File: src/rtl/divu_hilo_unit_if.sv
// Pipeline-side bundle for the multi-cycle unsigned divider and its HI/LO
// register file: EX-stage request, operands, stall/busy status and results.
interface divu_hilo_unit_if #(
  parameter int unsigned WIDTH = 32
);
  logic             en;
  logic [3:0]       ALUOperation;
  logic [WIDTH-1:0] dividend;
  logic [WIDTH-1:0] divisor;
  logic             busy;
  logic             stall;
  logic [WIDTH-1:0] hilo_out;
  logic             done;
  logic             div_zero;
  logic [WIDTH-1:0] hi;
  logic [WIDTH-1:0] lo;

  // Pipeline / EX stage side
  modport master (
    output en, ALUOperation, dividend, divisor,
    input  busy, stall, hilo_out, done, div_zero, hi, lo
  );

  // Divider unit side
  modport slave (
    input  en, ALUOperation, dividend, divisor,
    output busy, stall, hilo_out, done, div_zero, hi, lo
  );
endinterface

File: src/rtl/divu_hilo_unit.sv
// Multi-cycle restoring unsigned divider with architectural HI/LO registers.
// Services divu (start a WIDTH-step divide), mfhi and mflo for the EX stage,
// and stalls dependent instructions while a divide is in flight.
module divu_hilo_unit #(
  parameter int unsigned WIDTH    = 32,
  parameter logic [3:0]  ALU_DIVU = 4'b0100,
  parameter logic [3:0]  ALU_MFHI = 4'b1000,
  parameter logic [3:0]  ALU_MFLO = 4'b1001
) (
  input logic              clk,
  input logic              rst,
  divu_hilo_unit_if.slave  bus
);

  localparam int unsigned CNT_W = $clog2(WIDTH + 1);

  typedef enum logic [0:0] {
    IDLE = 1'b0,
    RUN  = 1'b1
  } state_e;

  state_e             state_q,    state_d;
  logic [CNT_W-1:0]   cnt_q,      cnt_d;
  logic [WIDTH-1:0]   rem_q,      rem_d;
  logic [WIDTH-1:0]   quot_q,     quot_d;
  logic [WIDTH-1:0]   dvsr_q,     dvsr_d;
  logic [WIDTH-1:0]   hi_q,       hi_d;
  logic [WIDTH-1:0]   lo_q,       lo_d;
  logic               done_q,     done_d;
  logic               div_zero_q, div_zero_d;

  logic [WIDTH:0]     shifted_s;
  logic [WIDTH-1:0]   diff_s;
  logic               fits_s;
  logic [WIDTH-1:0]   step_rem_s;
  logic [WIDTH-1:0]   step_quot_s;
  logic               issue_s;
  logic               busy_s;
  logic               stall_s;
  logic [WIDTH-1:0]   hilo_out_s;

  // One restoring step: shift {rem,quot} left, subtract divisor when it fits.
  // The true difference is always below 2^WIDTH (rem < divisor invariant),
  // so a WIDTH-bit subtraction of the low bits yields the exact new remainder.
  always_comb begin
    shifted_s   = {rem_q, quot_q[WIDTH-1]};
    fits_s      = (shifted_s >= {1'b0, dvsr_q});
    diff_s      = shifted_s[WIDTH-1:0] - dvsr_q;
    if (fits_s) begin
      step_rem_s = diff_s;
    end else begin
      step_rem_s = shifted_s[WIDTH-1:0];
    end
    step_quot_s = {quot_q[WIDTH-2:0], fits_s};
  end

  // Issue decode: a valid divu seen while idle starts a new divide.
  always_comb begin
    issue_s = bus.en && (bus.ALUOperation == ALU_DIVU) && (state_q == IDLE);
  end

  // Next-state and datapath control for the IDLE/RUN sequencer.
  always_comb begin
    state_d    = state_q;
    cnt_d      = cnt_q;
    rem_d      = rem_q;
    quot_d     = quot_q;
    dvsr_d     = dvsr_q;
    hi_d       = hi_q;
    lo_d       = lo_q;
    done_d     = 1'b0;
    div_zero_d = 1'b0;
    case (state_q)
      IDLE: begin
        if (issue_s) begin
          quot_d  = bus.dividend;
          rem_d   = {WIDTH{1'b0}};
          dvsr_d  = bus.divisor;
          cnt_d   = CNT_W'(WIDTH);
          state_d = RUN;
        end else begin
          state_d = IDLE;
        end
      end
      RUN: begin
        rem_d  = step_rem_s;
        quot_d = step_quot_s;
        cnt_d  = cnt_q - {{(CNT_W-1){1'b0}}, 1'b1};
        if (cnt_q == {{(CNT_W-1){1'b0}}, 1'b1}) begin
          // Last step: commit results; divide-by-zero falls out naturally
          // as quotient all ones and remainder equal to the dividend.
          hi_d       = step_rem_s;
          lo_d       = step_quot_s;
          done_d     = 1'b1;
          div_zero_d = (dvsr_q == {WIDTH{1'b0}});
          state_d    = IDLE;
        end else begin
          state_d = RUN;
        end
      end
      default: begin
        state_d = IDLE;
      end
    endcase
  end

  // State and datapath registers; reset aborts any divide in flight.
  always_ff @(posedge clk) begin
    if (rst) begin
      state_q    <= IDLE;
      cnt_q      <= {CNT_W{1'b0}};
      rem_q      <= {WIDTH{1'b0}};
      quot_q     <= {WIDTH{1'b0}};
      dvsr_q     <= {WIDTH{1'b0}};
      hi_q       <= {WIDTH{1'b0}};
      lo_q       <= {WIDTH{1'b0}};
      done_q     <= 1'b0;
      div_zero_q <= 1'b0;
    end else begin
      state_q    <= state_d;
      cnt_q      <= cnt_d;
      rem_q      <= rem_d;
      quot_q     <= quot_d;
      dvsr_q     <= dvsr_d;
      hi_q       <= hi_d;
      lo_q       <= lo_d;
      done_q     <= done_d;
      div_zero_q <= div_zero_d;
    end
  end

  // Pipeline-facing decode: stall only HI/LO-dependent ops while busy, and
  // return HI/LO straight from the registers (already updated in done cycle).
  always_comb begin
    busy_s = (state_q == RUN);
    if (busy_s && bus.en &&
        ((bus.ALUOperation == ALU_DIVU) ||
         (bus.ALUOperation == ALU_MFHI) ||
         (bus.ALUOperation == ALU_MFLO))) begin
      stall_s = 1'b1;
    end else begin
      stall_s = 1'b0;
    end
    case (bus.ALUOperation)
      ALU_MFHI: hilo_out_s = hi_q;
      ALU_MFLO: hilo_out_s = lo_q;
      default:  hilo_out_s = {WIDTH{1'b0}};
    endcase
  end

  assign bus.busy     = busy_s;
  assign bus.stall    = stall_s;
  assign bus.hilo_out = hilo_out_s;
  assign bus.done     = done_q;
  assign bus.div_zero = div_zero_q;
  assign bus.hi       = hi_q;
  assign bus.lo       = lo_q;

endmodule

File: src/flat_wrapper.sv
// flat-port wrapper written by rule: the top's interface ports become plain ports
module divu_hilo_unit_flat 
#(
  parameter int unsigned WIDTH    = 32,
  parameter logic [3:0]  ALU_DIVU = 4'b0100,
  parameter logic [3:0]  ALU_MFHI = 4'b1000,
  parameter logic [3:0]  ALU_MFLO = 4'b1001
)
  (clk, rst, bus_en, bus_ALUOperation, bus_dividend, bus_divisor, bus_busy, bus_stall, bus_hilo_out, bus_done, bus_div_zero, bus_hi, bus_lo);
  divu_hilo_unit_if #(.WIDTH(WIDTH)) bus_i ();
  input logic clk;
  input logic rst;
  input wire logic [$bits(bus_i.en)-1:0] bus_en;
  input wire logic [$bits(bus_i.ALUOperation)-1:0] bus_ALUOperation;
  input wire logic [$bits(bus_i.dividend)-1:0] bus_dividend;
  input wire logic [$bits(bus_i.divisor)-1:0] bus_divisor;
  output wire logic [$bits(bus_i.busy)-1:0] bus_busy;
  output wire logic [$bits(bus_i.stall)-1:0] bus_stall;
  output wire logic [$bits(bus_i.hilo_out)-1:0] bus_hilo_out;
  output wire logic [$bits(bus_i.done)-1:0] bus_done;
  output wire logic [$bits(bus_i.div_zero)-1:0] bus_div_zero;
  output wire logic [$bits(bus_i.hi)-1:0] bus_hi;
  output wire logic [$bits(bus_i.lo)-1:0] bus_lo;
  assign bus_i.en = bus_en;
  assign bus_i.ALUOperation = bus_ALUOperation;
  assign bus_i.dividend = bus_dividend;
  assign bus_i.divisor = bus_divisor;
  assign bus_busy = bus_i.busy;
  assign bus_stall = bus_i.stall;
  assign bus_hilo_out = bus_i.hilo_out;
  assign bus_done = bus_i.done;
  assign bus_div_zero = bus_i.div_zero;
  assign bus_hi = bus_i.hi;
  assign bus_lo = bus_i.lo;
  divu_hilo_unit #(.WIDTH(WIDTH), .ALU_DIVU(ALU_DIVU), .ALU_MFHI(ALU_MFHI), .ALU_MFLO(ALU_MFLO)) u_core (.clk(clk), .rst(rst), .bus(bus_i));
endmodule
File: config.mk
export PLATFORM = asap7
export DESIGN_NAME = divu_hilo_unit_flat
export DESIGN_NICKNAME = d
export VERILOG_FILES = /design/src/rtl/divu_hilo_unit_if.sv /design/src/rtl/divu_hilo_unit.sv /design/src/flat_wrapper.sv
export SDC_FILE = /design/constraint.sdc
export NUM_CORES = 1
export LEC_CHECK = 0
export ABC_AREA = 1
export BUFFER_PORTS_ARGS = -buffer_cell BUFx4_ASAP7_75t_R
export CORE_MARGIN = 1
export CORE_UTILIZATION = 30
export CORNER = TC
export DETAILED_ROUTE_END_ITERATION = 7
export SYNTH_ARGS = -nofsm -noshare
export SYNTH_HDL_FRONTEND = slang
export SYNTH_SLANG_ARGS = --single-unit
File: constraint.sdc
# times in ps, capacitances in fF
create_clock -name clk -period 340 [get_ports clk]
set_input_delay 51 -clock clk [delete_from_list [all_inputs] [get_ports clk]]
set_output_delay 51 -clock clk [all_outputs]
set_load 0.5 [all_outputs]
== Word level (Yosys, flattened, before mapping) ==
Index checks and enable logic that the tools add are counted.
Operators by class
  reduce and logical (&&, ||, !) cells: 11
  add/subtract/negate cells: 2
  equal/unequal tests: 5
  muxes and demuxes: 13
  magnitude comparators: 1
  bitwise operators: 2
Operator list (count)
  32-bit one-hot mux with 2 select lines: 3
  32-bit two-way mux: 3
  33-bit by 32-bit >= comparator with 1-bit output: 1
  32-bit zero test: 1
  32-bit subtractor: 1
  6-bit one-hot mux with 2 select lines: 1
  4-bit equality test, second input constant: 2
  6-bit by 1-bit equality test with 1-bit output, second input constant: 1
  6-bit two-way mux: 1
  6-bit by 1-bit subtractor with 6-bit output, second input constant: 1
  4-bit by 3-bit equality test with 1-bit output, second input constant: 1
  1-bit logical AND: 4
  1-bit two-way mux: 4
  2-bit AND reduction: 2
  3-bit OR reduction: 1
  1-bit logical OR: 2
  2-bit by 1-bit inequality test with 1-bit output, second input constant: 1
  1-bit inverter: 2
  1-bit one-hot mux with 2 select lines: 1
  2-bit OR reduction: 1
Word-level totals
  register bits: 169
  output and inout bits: 100
  input bits: 71
  word-level logic and storage cells: 43

== Logic depth before layout (Yosys ltp) ==
Gate-level depths: netlist (run 1).
  depth in word-level cells: 5
  mapped depth: 14
  gate-level depth less buffers: 13

== Worst setup path before layout (run 1) ==
Ideal clock, no wire load.
  kind: reg2reg
  from: register u_core.rem_q[18]
  to: register u_core.rem_q[1]
  data arrival time: 348.0 ps
  slack: -29.4 ps
  setup time: 21.5 ps
  cell stages (with the launch flop): 14
  period minus slack after synthesis: 369.4 ps
  cells stage by stage: DFFHQNx1 > XNOR2x2 > NAND2x2 > INVx1 > NAND2x2 > NOR2x2 > AND2x2 > NAND2x1 > AOI21x1 > NOR2x2 > BUFx4f > AND2x2 > OAI21x1 > AOI21x1
Between the ends
  cells in the longest elaborated chain, start to end: 3
Ends and longest elaborated chain
  start: declaration: RTL line divu_hilo_unit.sv:24  | logic [WIDTH-1:0] rem_q, rem_d;
  start signal: assignment: RTL line divu_hilo_unit.sv:112  | rem_q <= {WIDTH{1'b0}};
  start signal: assignment: RTL line divu_hilo_unit.sv:122  | rem_q <= rem_d;
  33-bit by 32-bit >= comparator with 1-bit output: RTL line divu_hilo_unit.sv:47  | fits_s = (shifted_s >= {1'b0, dvsr_q});
  32-bit two-way mux: RTL line divu_hilo_unit.sv:49  | if (fits_s) begin
  32-bit one-hot mux with 2 select lines: RTL line divu_hilo_unit.sv:73  | case (state_q)
Every way passes these cells.
A chain may end at the register's enable or synchronous reset.

== Worst setup path in the final report (run 1) ==
  from: register u_core.dvsr_q[13]
  to: register u_core.hi_q[19], in the netlist u_core.bus.hi[19]
Between the ends
  cells in the longest elaborated chain, start to end: 2
  elaborated cells on any way between the ends: 3
Ends and longest elaborated chain
  start: declaration: RTL line divu_hilo_unit.sv:26  | logic [WIDTH-1:0] dvsr_q, dvsr_d;
  start signal: assignment: RTL line divu_hilo_unit.sv:114  | dvsr_q <= {WIDTH{1'b0}};
  start signal: assignment: RTL line divu_hilo_unit.sv:124  | dvsr_q <= dvsr_d;
  32-bit subtractor or 33-bit by 32-bit >= comparator with 1-bit output (tied branches): RTL line divu_hilo_unit.sv:48, divu_hilo_unit.sv:47
  32-bit two-way mux *: RTL line divu_hilo_unit.sv:49
  end signal: assignment: RTL line divu_hilo_unit.sv:115  | hi_q <= {WIDTH{1'b0}};
  end signal: assignment: RTL line divu_hilo_unit.sv:125  | hi_q <= hi_d;
  end: declaration: RTL line divu_hilo_unit.sv:27  | logic [WIDTH-1:0] hi_q, hi_d;
Every way passes the cells marked *; elsewhere a longest branch is shown, timed or not.

==> results.tsv, run 1 <==
metric	value	unit
Rel. slew slack	53.4	%
total overflow reported by the global router	0	
wire length of the first global-routing pass	6830	um
Layout area overhead	31.8	%
result of the run	complete, but fails checks	
starting DRC count in detailed routing	210	
Placed Cells	1883	
synthesized net count	1463	
DRT antenna net count	0	
number of standard cells after synthesis	1391	
yosys warns	1	
Layout Nets	1841	
R2R setup slack	-19	ps
slowest cell delay on critical path	65	ps
busiest metal layer after global routing	M2	
IO buf count	170	
actual slew at the worst max-slew pin	149	ps
hold path endpoint	u_core.dvsr_q[1]	
number of buffers on the longest clock path	2	
violations in the final reports	setup timing	
CP max-delay cell	DFFHQNx1_ASAP7_75t_R	
cell-by-cell trace of the critical path	XNOR2x2, NAND2x2, NOR2x1, INVx2, BUFx3, OAI21x1, AOI21x1, AOI21x1, NOR2x2, BUFx6f, BUFx6f, AND2x4, OAI21x1, OAI21x1	
DP HPWL	3530	um
number of global-route vias before repair	12117	
P_leak	0.255	uW
WL/cell	2.33	um
Max Clk Rate	2790	MHz
type of the worst setup path	flip-flop to flip-flop	
FILL cells	2650	
least setup slack across all paths after layout	-18.6	ps
M3 track utilization from global routing	17.0	%
final hold viol count	0	
synthesized flop and latch total	169	
worst reg2reg path endpoint	u_core.bus.hi[19]	
final weighted congestion of routability-driven global placement	0.626	
netlist area before placement	166	um^2
Clock Sink Count	169	
I/O pins	171	
arrival time of the worst setup path	423	ps
clock root buffer	BUFx8_ASAP7_75t_R	
unrepaired setup endpoints after global routing	yes	
Die Outline Area	650	um^2
non-filler cells in the finished layout	1954	
Hold WC Path Type	input port to flip-flop	
clock insertion delay at the later pin of the skew report	83	ps
maximum number of pins on one net before global-route repair	68	
reg2reg start	u_core.dvsr_q[13]	
most common cell type on the critical path	OAI21x1_ASAP7_75t_R	
total clock buffers created by CTS	17	
M2 demand-to-capacity share in global routing	20.4	%
post-route cell area	218	um^2
reg2reg path depth	14	
# setup viols final	65	
Die Y	25.5	um
router iterations before antenna repair	6	
number of pins exceeding their max-slew limit in the final report	0	
mean instance size in the synthesized netlist	0.119	um^2
Clock transition at path regs	15	ps
core area	544	um^2
chip width	25.5	um
vias after detailed routing	13212	
critical path endpoint category	flip-flop	
GR Util M4	2.21	%
hold_sp	bus_divisor[1]	
DP Area	203	um^2
setup clock skew after layout	8.27	ps
sequential-to-total area share from yosys stat	29.7	%
TritonCTS clock tree	built	
most frequent cells in the layout	223 x BUFx3_ASAP7_75t_R, 219 x INVx1_ASAP7_75t_R, 170 x BUFx4_ASAP7_75t_R	
final wirelength	4540	um
Max rail drop VDD	5.24	mV
PD cells	9430	nW/um^2
crit-path max FO	6	
number of max-capacitance violations reported	0	
kind of start point of the critical path	flip-flop	
drt via density	6.76	
global-route total usage across every layer	8.54	%
effective utilization at floorplan	30.4	%
# H-tree levels	4	
data required time at the worst endpoint	404	ps
number of distinct library cells after synthesis	34	
most common cell after layout, fill and taps aside	BUFx3_ASAP7_75t_R	
final period utilization	105	%
number of rows in the core area	86	
layout cell share with drive strength beyond 1	40.2	%
shortest clock period the worst path allows after layout	359	ps
number of inserted diodes	0	
instance count along the most critical hold path	2	
total DRC errors in the routed layout	0	
==> sequential cells by signal (all words and copies together) (netlist names) <==
signal / flops
u_core.bus.busy: 1
u_core.bus.div_zero: 1
u_core.bus.done: 1
u_core.bus.hi: 32
u_core.bus.lo: 32
u_core.cnt_q: 6
u_core.dvsr_q: 32
u_core.quot_q: 32
u_core.rem_q: 32
==> worst max-delay path by stage <==
stage,startpoint,to,slack [ps]
after global placement,u_core.dvsr_q[8],u_core.rem_q[9],-20
after CTS,u_core.dvsr_q[13],u_core.rem_q[6],-15
after detailed placement,u_core.dvsr_q[8],u_core.rem_q[9],-20
after global routing,u_core.dvsr_q[13],u_core.rem_q[11],-31
after floorplan,u_core.rem_q[20],u_core.rem_q[1],-17
final,u_core.dvsr_q[13],u_core.bus.hi[19],-19
==> cell type report <==
class,count,area [um^2],share of cell area (%)
flip-flops and latches,169,49.3,22.6
repair buffers,436,42.6,19.5
well taps,172,5.02,2.30
inverters,230,10.3,4.70
multi-input cells,915,103,47.0
clock inverters,6,1.30,0.594
clock buffers,26,7.41,3.39
==> cell families (layout without fill, tap and decap cells) <==
family	Yosys count	count (layout)	synth area share (%)
compound gates	430	430	30.4
xor+xnor	76	76	7.38
fa+ha+maj	1	1	0.123
buf+inv	307	698	9.96
flops	169	169	29.7
simple gates	408	408	22.4
==> report_power, final <==
group          internal, uW  switching, uW  total (uW)
combinational           313            383         697
sequential              603           6.12         609
clock                   471            281         752
total                  1390            671        2060
==> per-layer routing <==
metal  vias up  wire, um
M1        5267         -
M2        7219      1860
M3         615      2190
M4         111       382
M5           0       110
M6           0         0
M7           -         0
==> what timing repair did <==
action / 4_1_cts / 5_1_grt
endpoints found under the setup margin: 65 / 67
setup buffers: 6 / 9
gates cloned: 4 / 1
hold buffers: 15 / 4
hold endpoints to repair: 15 / 4
pin swaps: 31 / 37
resized for setup: 44 / 16
==> synthesized netlist by cell type, drive strengths merged <==
cell type	n	area (um^2)
AO32	32	3.73
NOR3	2	0.321
OR4	1	0.102
AND5	2	0.233
NAND3	7	1.12
OAI21	156	18.2
AO21	11	0.962
OA211	12	1.40
FA	1	0.204
NOR2	148	13.1
OAI22	1	0.146
AND4	8	0.816
AO221	19	2.77
NAND2	149	13.4
AO22	45	5.90
DFFHQN	169	49.3
AND3	10	0.875
INV	230	10.1
AOI22	1	0.146
AND2	75	6.56
AOI21	102	11.9
OR3	6	0.525
XOR2	45	7.22
XNOR2	31	5.02
OA21	51	5.21
BUF	77	6.43
==> stage by stage <==
step / TNS (ps) / util (%) / worst slack, ps / hold slack (ps) / total power (uW)
6_report: -928 / 40.1 / -18.6 / 5.57 / 2060
5_1_grt: -1793 / 40.1 / -31.4 / 0.489 / 2110
4_1_cts: -645 / 39.8 / -14.8 / 0.0917 / 2030
3_5_place_dp: -838 / 37.4 / -19.7 / 52.0 / 1200
3_3_place_gp: -833 / 37.4 / -20.0 / 52.0 / 1200
2_1_floorplan: -863 / - / -17.2 / 50.1 / 1070
==> critical path: cells and delay by family (launching register included) <==
| family | cells | cell delay, ps |
|---|---|---|
| flip-flops | 1 | 65 |
| buffers and inverters | 4 | 79 |
| AO/OA/AOI/OAI | 5 | 78 |
| XOR/XNOR | 1 | 48 |
| AND/OR/NAND/NOR | 4 | 65 |
Note: power is estimated with default switching activity, not from simulation.
==> inputs of run 2 (changes only) <==
--- a/config.mk
+++ b/config.mk
@@ -11,6 +11,8 @@
 export CORE_UTILIZATION = 30
 export CORNER = TC
 export DETAILED_ROUTE_END_ITERATION = 7
+export GPL_TIMING_DRIVEN = 0
+export RECOVER_POWER = 25
 export SYNTH_ARGS = -nofsm -noshare
 export SYNTH_HDL_FRONTEND = slang
 export SYNTH_SLANG_ARGS = --single-unit
==> run 2 against run 1 <==
Net effect:
- the flow still finishes with violations (setup timing)
- highest routed layer unchanged
- total power decreased by 3.5%
- wire length is 1.6% higher
- clock power fell by 7.6%
- worst hold slack better by 1.3 ps
==> results.tsv, run 2 (synthesized netlist as in run 1, its figures left out) <==
metric	value	unit	change
number of inserted diodes	0		unchanged
clock root buffer	BUFx8_ASAP7_75t_R		
DRT antenna net count	0		unchanged
total overflow reported by the global router	0		unchanged
wire length of the first global-routing pass	6820	um	-0.15%
result of the run	complete, but fails checks		
reg2reg path depth	13		-1
Max rail drop VDD	4.79	mV	-8.6%
I/O pins	171		unchanged
# H-tree levels	4		unchanged
reg2reg start	u_core.dvsr_q[14]		
number of global-route vias before repair	11967		-1.2%
total clock buffers created by CTS	17		unchanged
effective utilization at floorplan	30.4	%	unchanged
data required time at the worst endpoint	403	ps	about the same
final period utilization	111	%	+5.9 points
hold_sp	bus_divisor[7]		
number of buffers on the longest clock path	2		unchanged
Clock transition at path regs	13	ps	-2 ps
Die Y	25.5	um	unchanged
CP max-delay cell	DFFHQNx1_ASAP7_75t_R		
starting DRC count in detailed routing	165		-21%
unrepaired setup endpoints after global routing	yes		
Hold WC Path Type	input port to flip-flop		
critical path endpoint category	flip-flop		
total M4 wirelength after detailed routing	361	um	-5.5%
# setup viols final	66		+1.5%
most common cell type on the critical path	NOR2x1_ASAP7_75t_R		
slowest cell delay on critical path	67	ps	+2 ps
number of pins exceeding their max-slew limit in the final report	0		unchanged
kind of start point of the critical path	flip-flop		
Layout Nets	1767		-4.0%
most frequent cells in the layout	212 x INVx1_ASAP7_75t_R, 169 x BUFx4_ASAP7_75t_R, 165 x DFFHQNx1_ASAP7_75t_R		
chip width	25.5	um	unchanged
hold path endpoint	u_core.dvsr_q[7]		
most common cell after layout, fill and taps aside	INVx1_ASAP7_75t_R		
wire length on M2	1880	um	+1.0%
clock insertion delay at the later pin of the skew report	87	ps	+3 ps
final wirelength	4620	um	+1.6%
Power, Total	1990	uW	-3.5%
drt via density	6.87		+1.6%
shortest clock period the worst path allows after layout	379	ps	+20.0 ps
global-route total usage across every layer	8.68	%	+0.14 points
least setup slack across all paths after layout	-38.6	ps	-20.0 ps
core area	544	um^2	unchanged
Rel. slew slack	67.9	%	+15 points
DP HPWL	3720	um	+5.3%
P_leak	0.234	uW	-8.3%
maximum number of pins on one net before global-route repair	17		-75%
layout cell share with drive strength beyond 1	38.8	%	-1.3 points
IO buf count	169		-0.59%
crit-path max FO	10		+4
arrival time of the worst setup path	442	ps	+19 ps
Finished Core Util	38.7	%	-1.5 points
TritonCTS clock tree	built		
vias after detailed routing	12904		-2.3%
R2R setup slack	-39	ps	-20 ps
final weighted congestion of routability-driven global placement	0.621		-0.86%
total DRC errors in the routed layout	0		unchanged
Clock Sink Count	169		unchanged
WL/cell	2.46	um	+5.7%
PD cells	9450	nW/um^2	+0.21%
Max Clk Rate	2640	MHz	-5.3%
detailed-routed wire length on M3	2240	um	+2.1%
worst reg2reg path endpoint	u_core.rem_q[22]		
final hold viol count	0		unchanged
Die Outline Area	650	um^2	unchanged
actual slew at the worst max-slew pin	103	ps	-46.6 ps
setup_tns	-1959	ps	-1031 ps
cell-by-cell trace of the critical path	XNOR2x2, NAND2x2, NOR2x1, INVx2, NOR2x1, AND2x4, NAND2x2, AOI21x1, NOR2x1, BUFx6f, AND2x2, OAI21x1, AOI21x1		
instance count along the most critical hold path	3		+1
setup clock skew after layout	12.6	ps	+4.35 ps
number of rows in the core area	86		unchanged
violations in the final reports	setup timing		
number of max-capacitance violations reported	0		unchanged
type of the worst setup path	flip-flop to flip-flop		
router iterations before antenna repair	4		-2
Layout area overhead	27.0	%	
==> run 2: changes by cell type in the layout (fill, tap and decap cells not counted), moves of 8 or more <==
cell                previous run  this run
AND2x2_ASAP7_75t_R            45        53
AND2x4_ASAP7_75t_R            30        22
BUFx2_ASAP7_75t_R             19        80
BUFx3_ASAP7_75t_R            223        91
INVx2_ASAP7_75t_R              9        17
==> run 2: critical path: cells and delay by family (launching register included) <==
kind	cells	cell delay, ps
AND/OR/NAND/NOR	7	143
buffers and inverters	2	43
AO/OA/AOI/OAI	3	53
flip-flops	1	67
XOR/XNOR	1	50
==> run 2: repair_timing <==
| action | CTS | global route |
|---|---|---|
| pin swaps | 53 | 14 |
| hold buffers | 19 | 5 |
| cloned | 7 | 0 |
| hold endpoints to repair | 23 | 5 |
| gates resized for setup | 73 | 11 |
| setup buffers | 70 | 17 |
| setup endpoints to repair | 67 | 66 |
==> run 2: final cells by class <==
type / instances / area [um^2]
Clock inverter: 8 / 1.66
Fill cell: 2660 / 334
Timing Repair Buffer: 283 / 27.6
Tap cell: 172 / 5.02
Inverter: 230 / 10.3
Clock buffer: 23 / 6.55
Multi-Input combinational cell: 917 / 103
Buffer: 77 / 6.90
Sequential cell: 169 / 49.3
==> run 2: how the worst max path moves through the flow <==
stage	start	to	cells after the start
CTS	u_core.dvsr_q[14]	u_core.rem_q[13]	14
global route	u_core.dvsr_q[16]	u_core.rem_q[22]	13
floorplan	u_core.rem_q[20]	u_core.rem_q[1]	13
global placement	u_core.rem_q[14]	u_core.bus.hi[20]	12
detailed placement	u_core.rem_q[14]	u_core.bus.hi[14]	12
finish	u_core.dvsr_q[14]	u_core.rem_q[22]	13
==> run 2: stage by stage <==
step	instance area, um^2	instances	hold slack (ps)	setup slack, ps
final	210	1879	6.89	-38.6
after CTS	208	1859	0.435	-36.9
after detailed placement	189	1732	52.0	-60.5
after floorplan	167	1391	50.1	-17.2
after global placement	189	1732	51.6	-57.5
after global routing	210	1879	3.45	-51.6
==> run 2: routing by layer <==
| layer | vias up | GRT usage, % | share of wire [%] |
|---|---|---|---|
| M1 | 5120 | - | - |
| M7 | - | 0 | 0 |
| M4 | 123 | 2.37 | 7.8 |
| M6 | 0 | 0 | 0 |
| M5 | 0 | 2.29 | 2.9 |
| M3 | 578 | 17.5 | 48 |
| M2 | 7083 | 20.0 | 41 |
==> run 2: report_power, final <==
part	total [uW]	switching [uW]	leakage, uW	internal (uW)
logic	684	388	0.185	295
registers	609	5.39	0.0372	604
clock network	695	274	0.0113	421
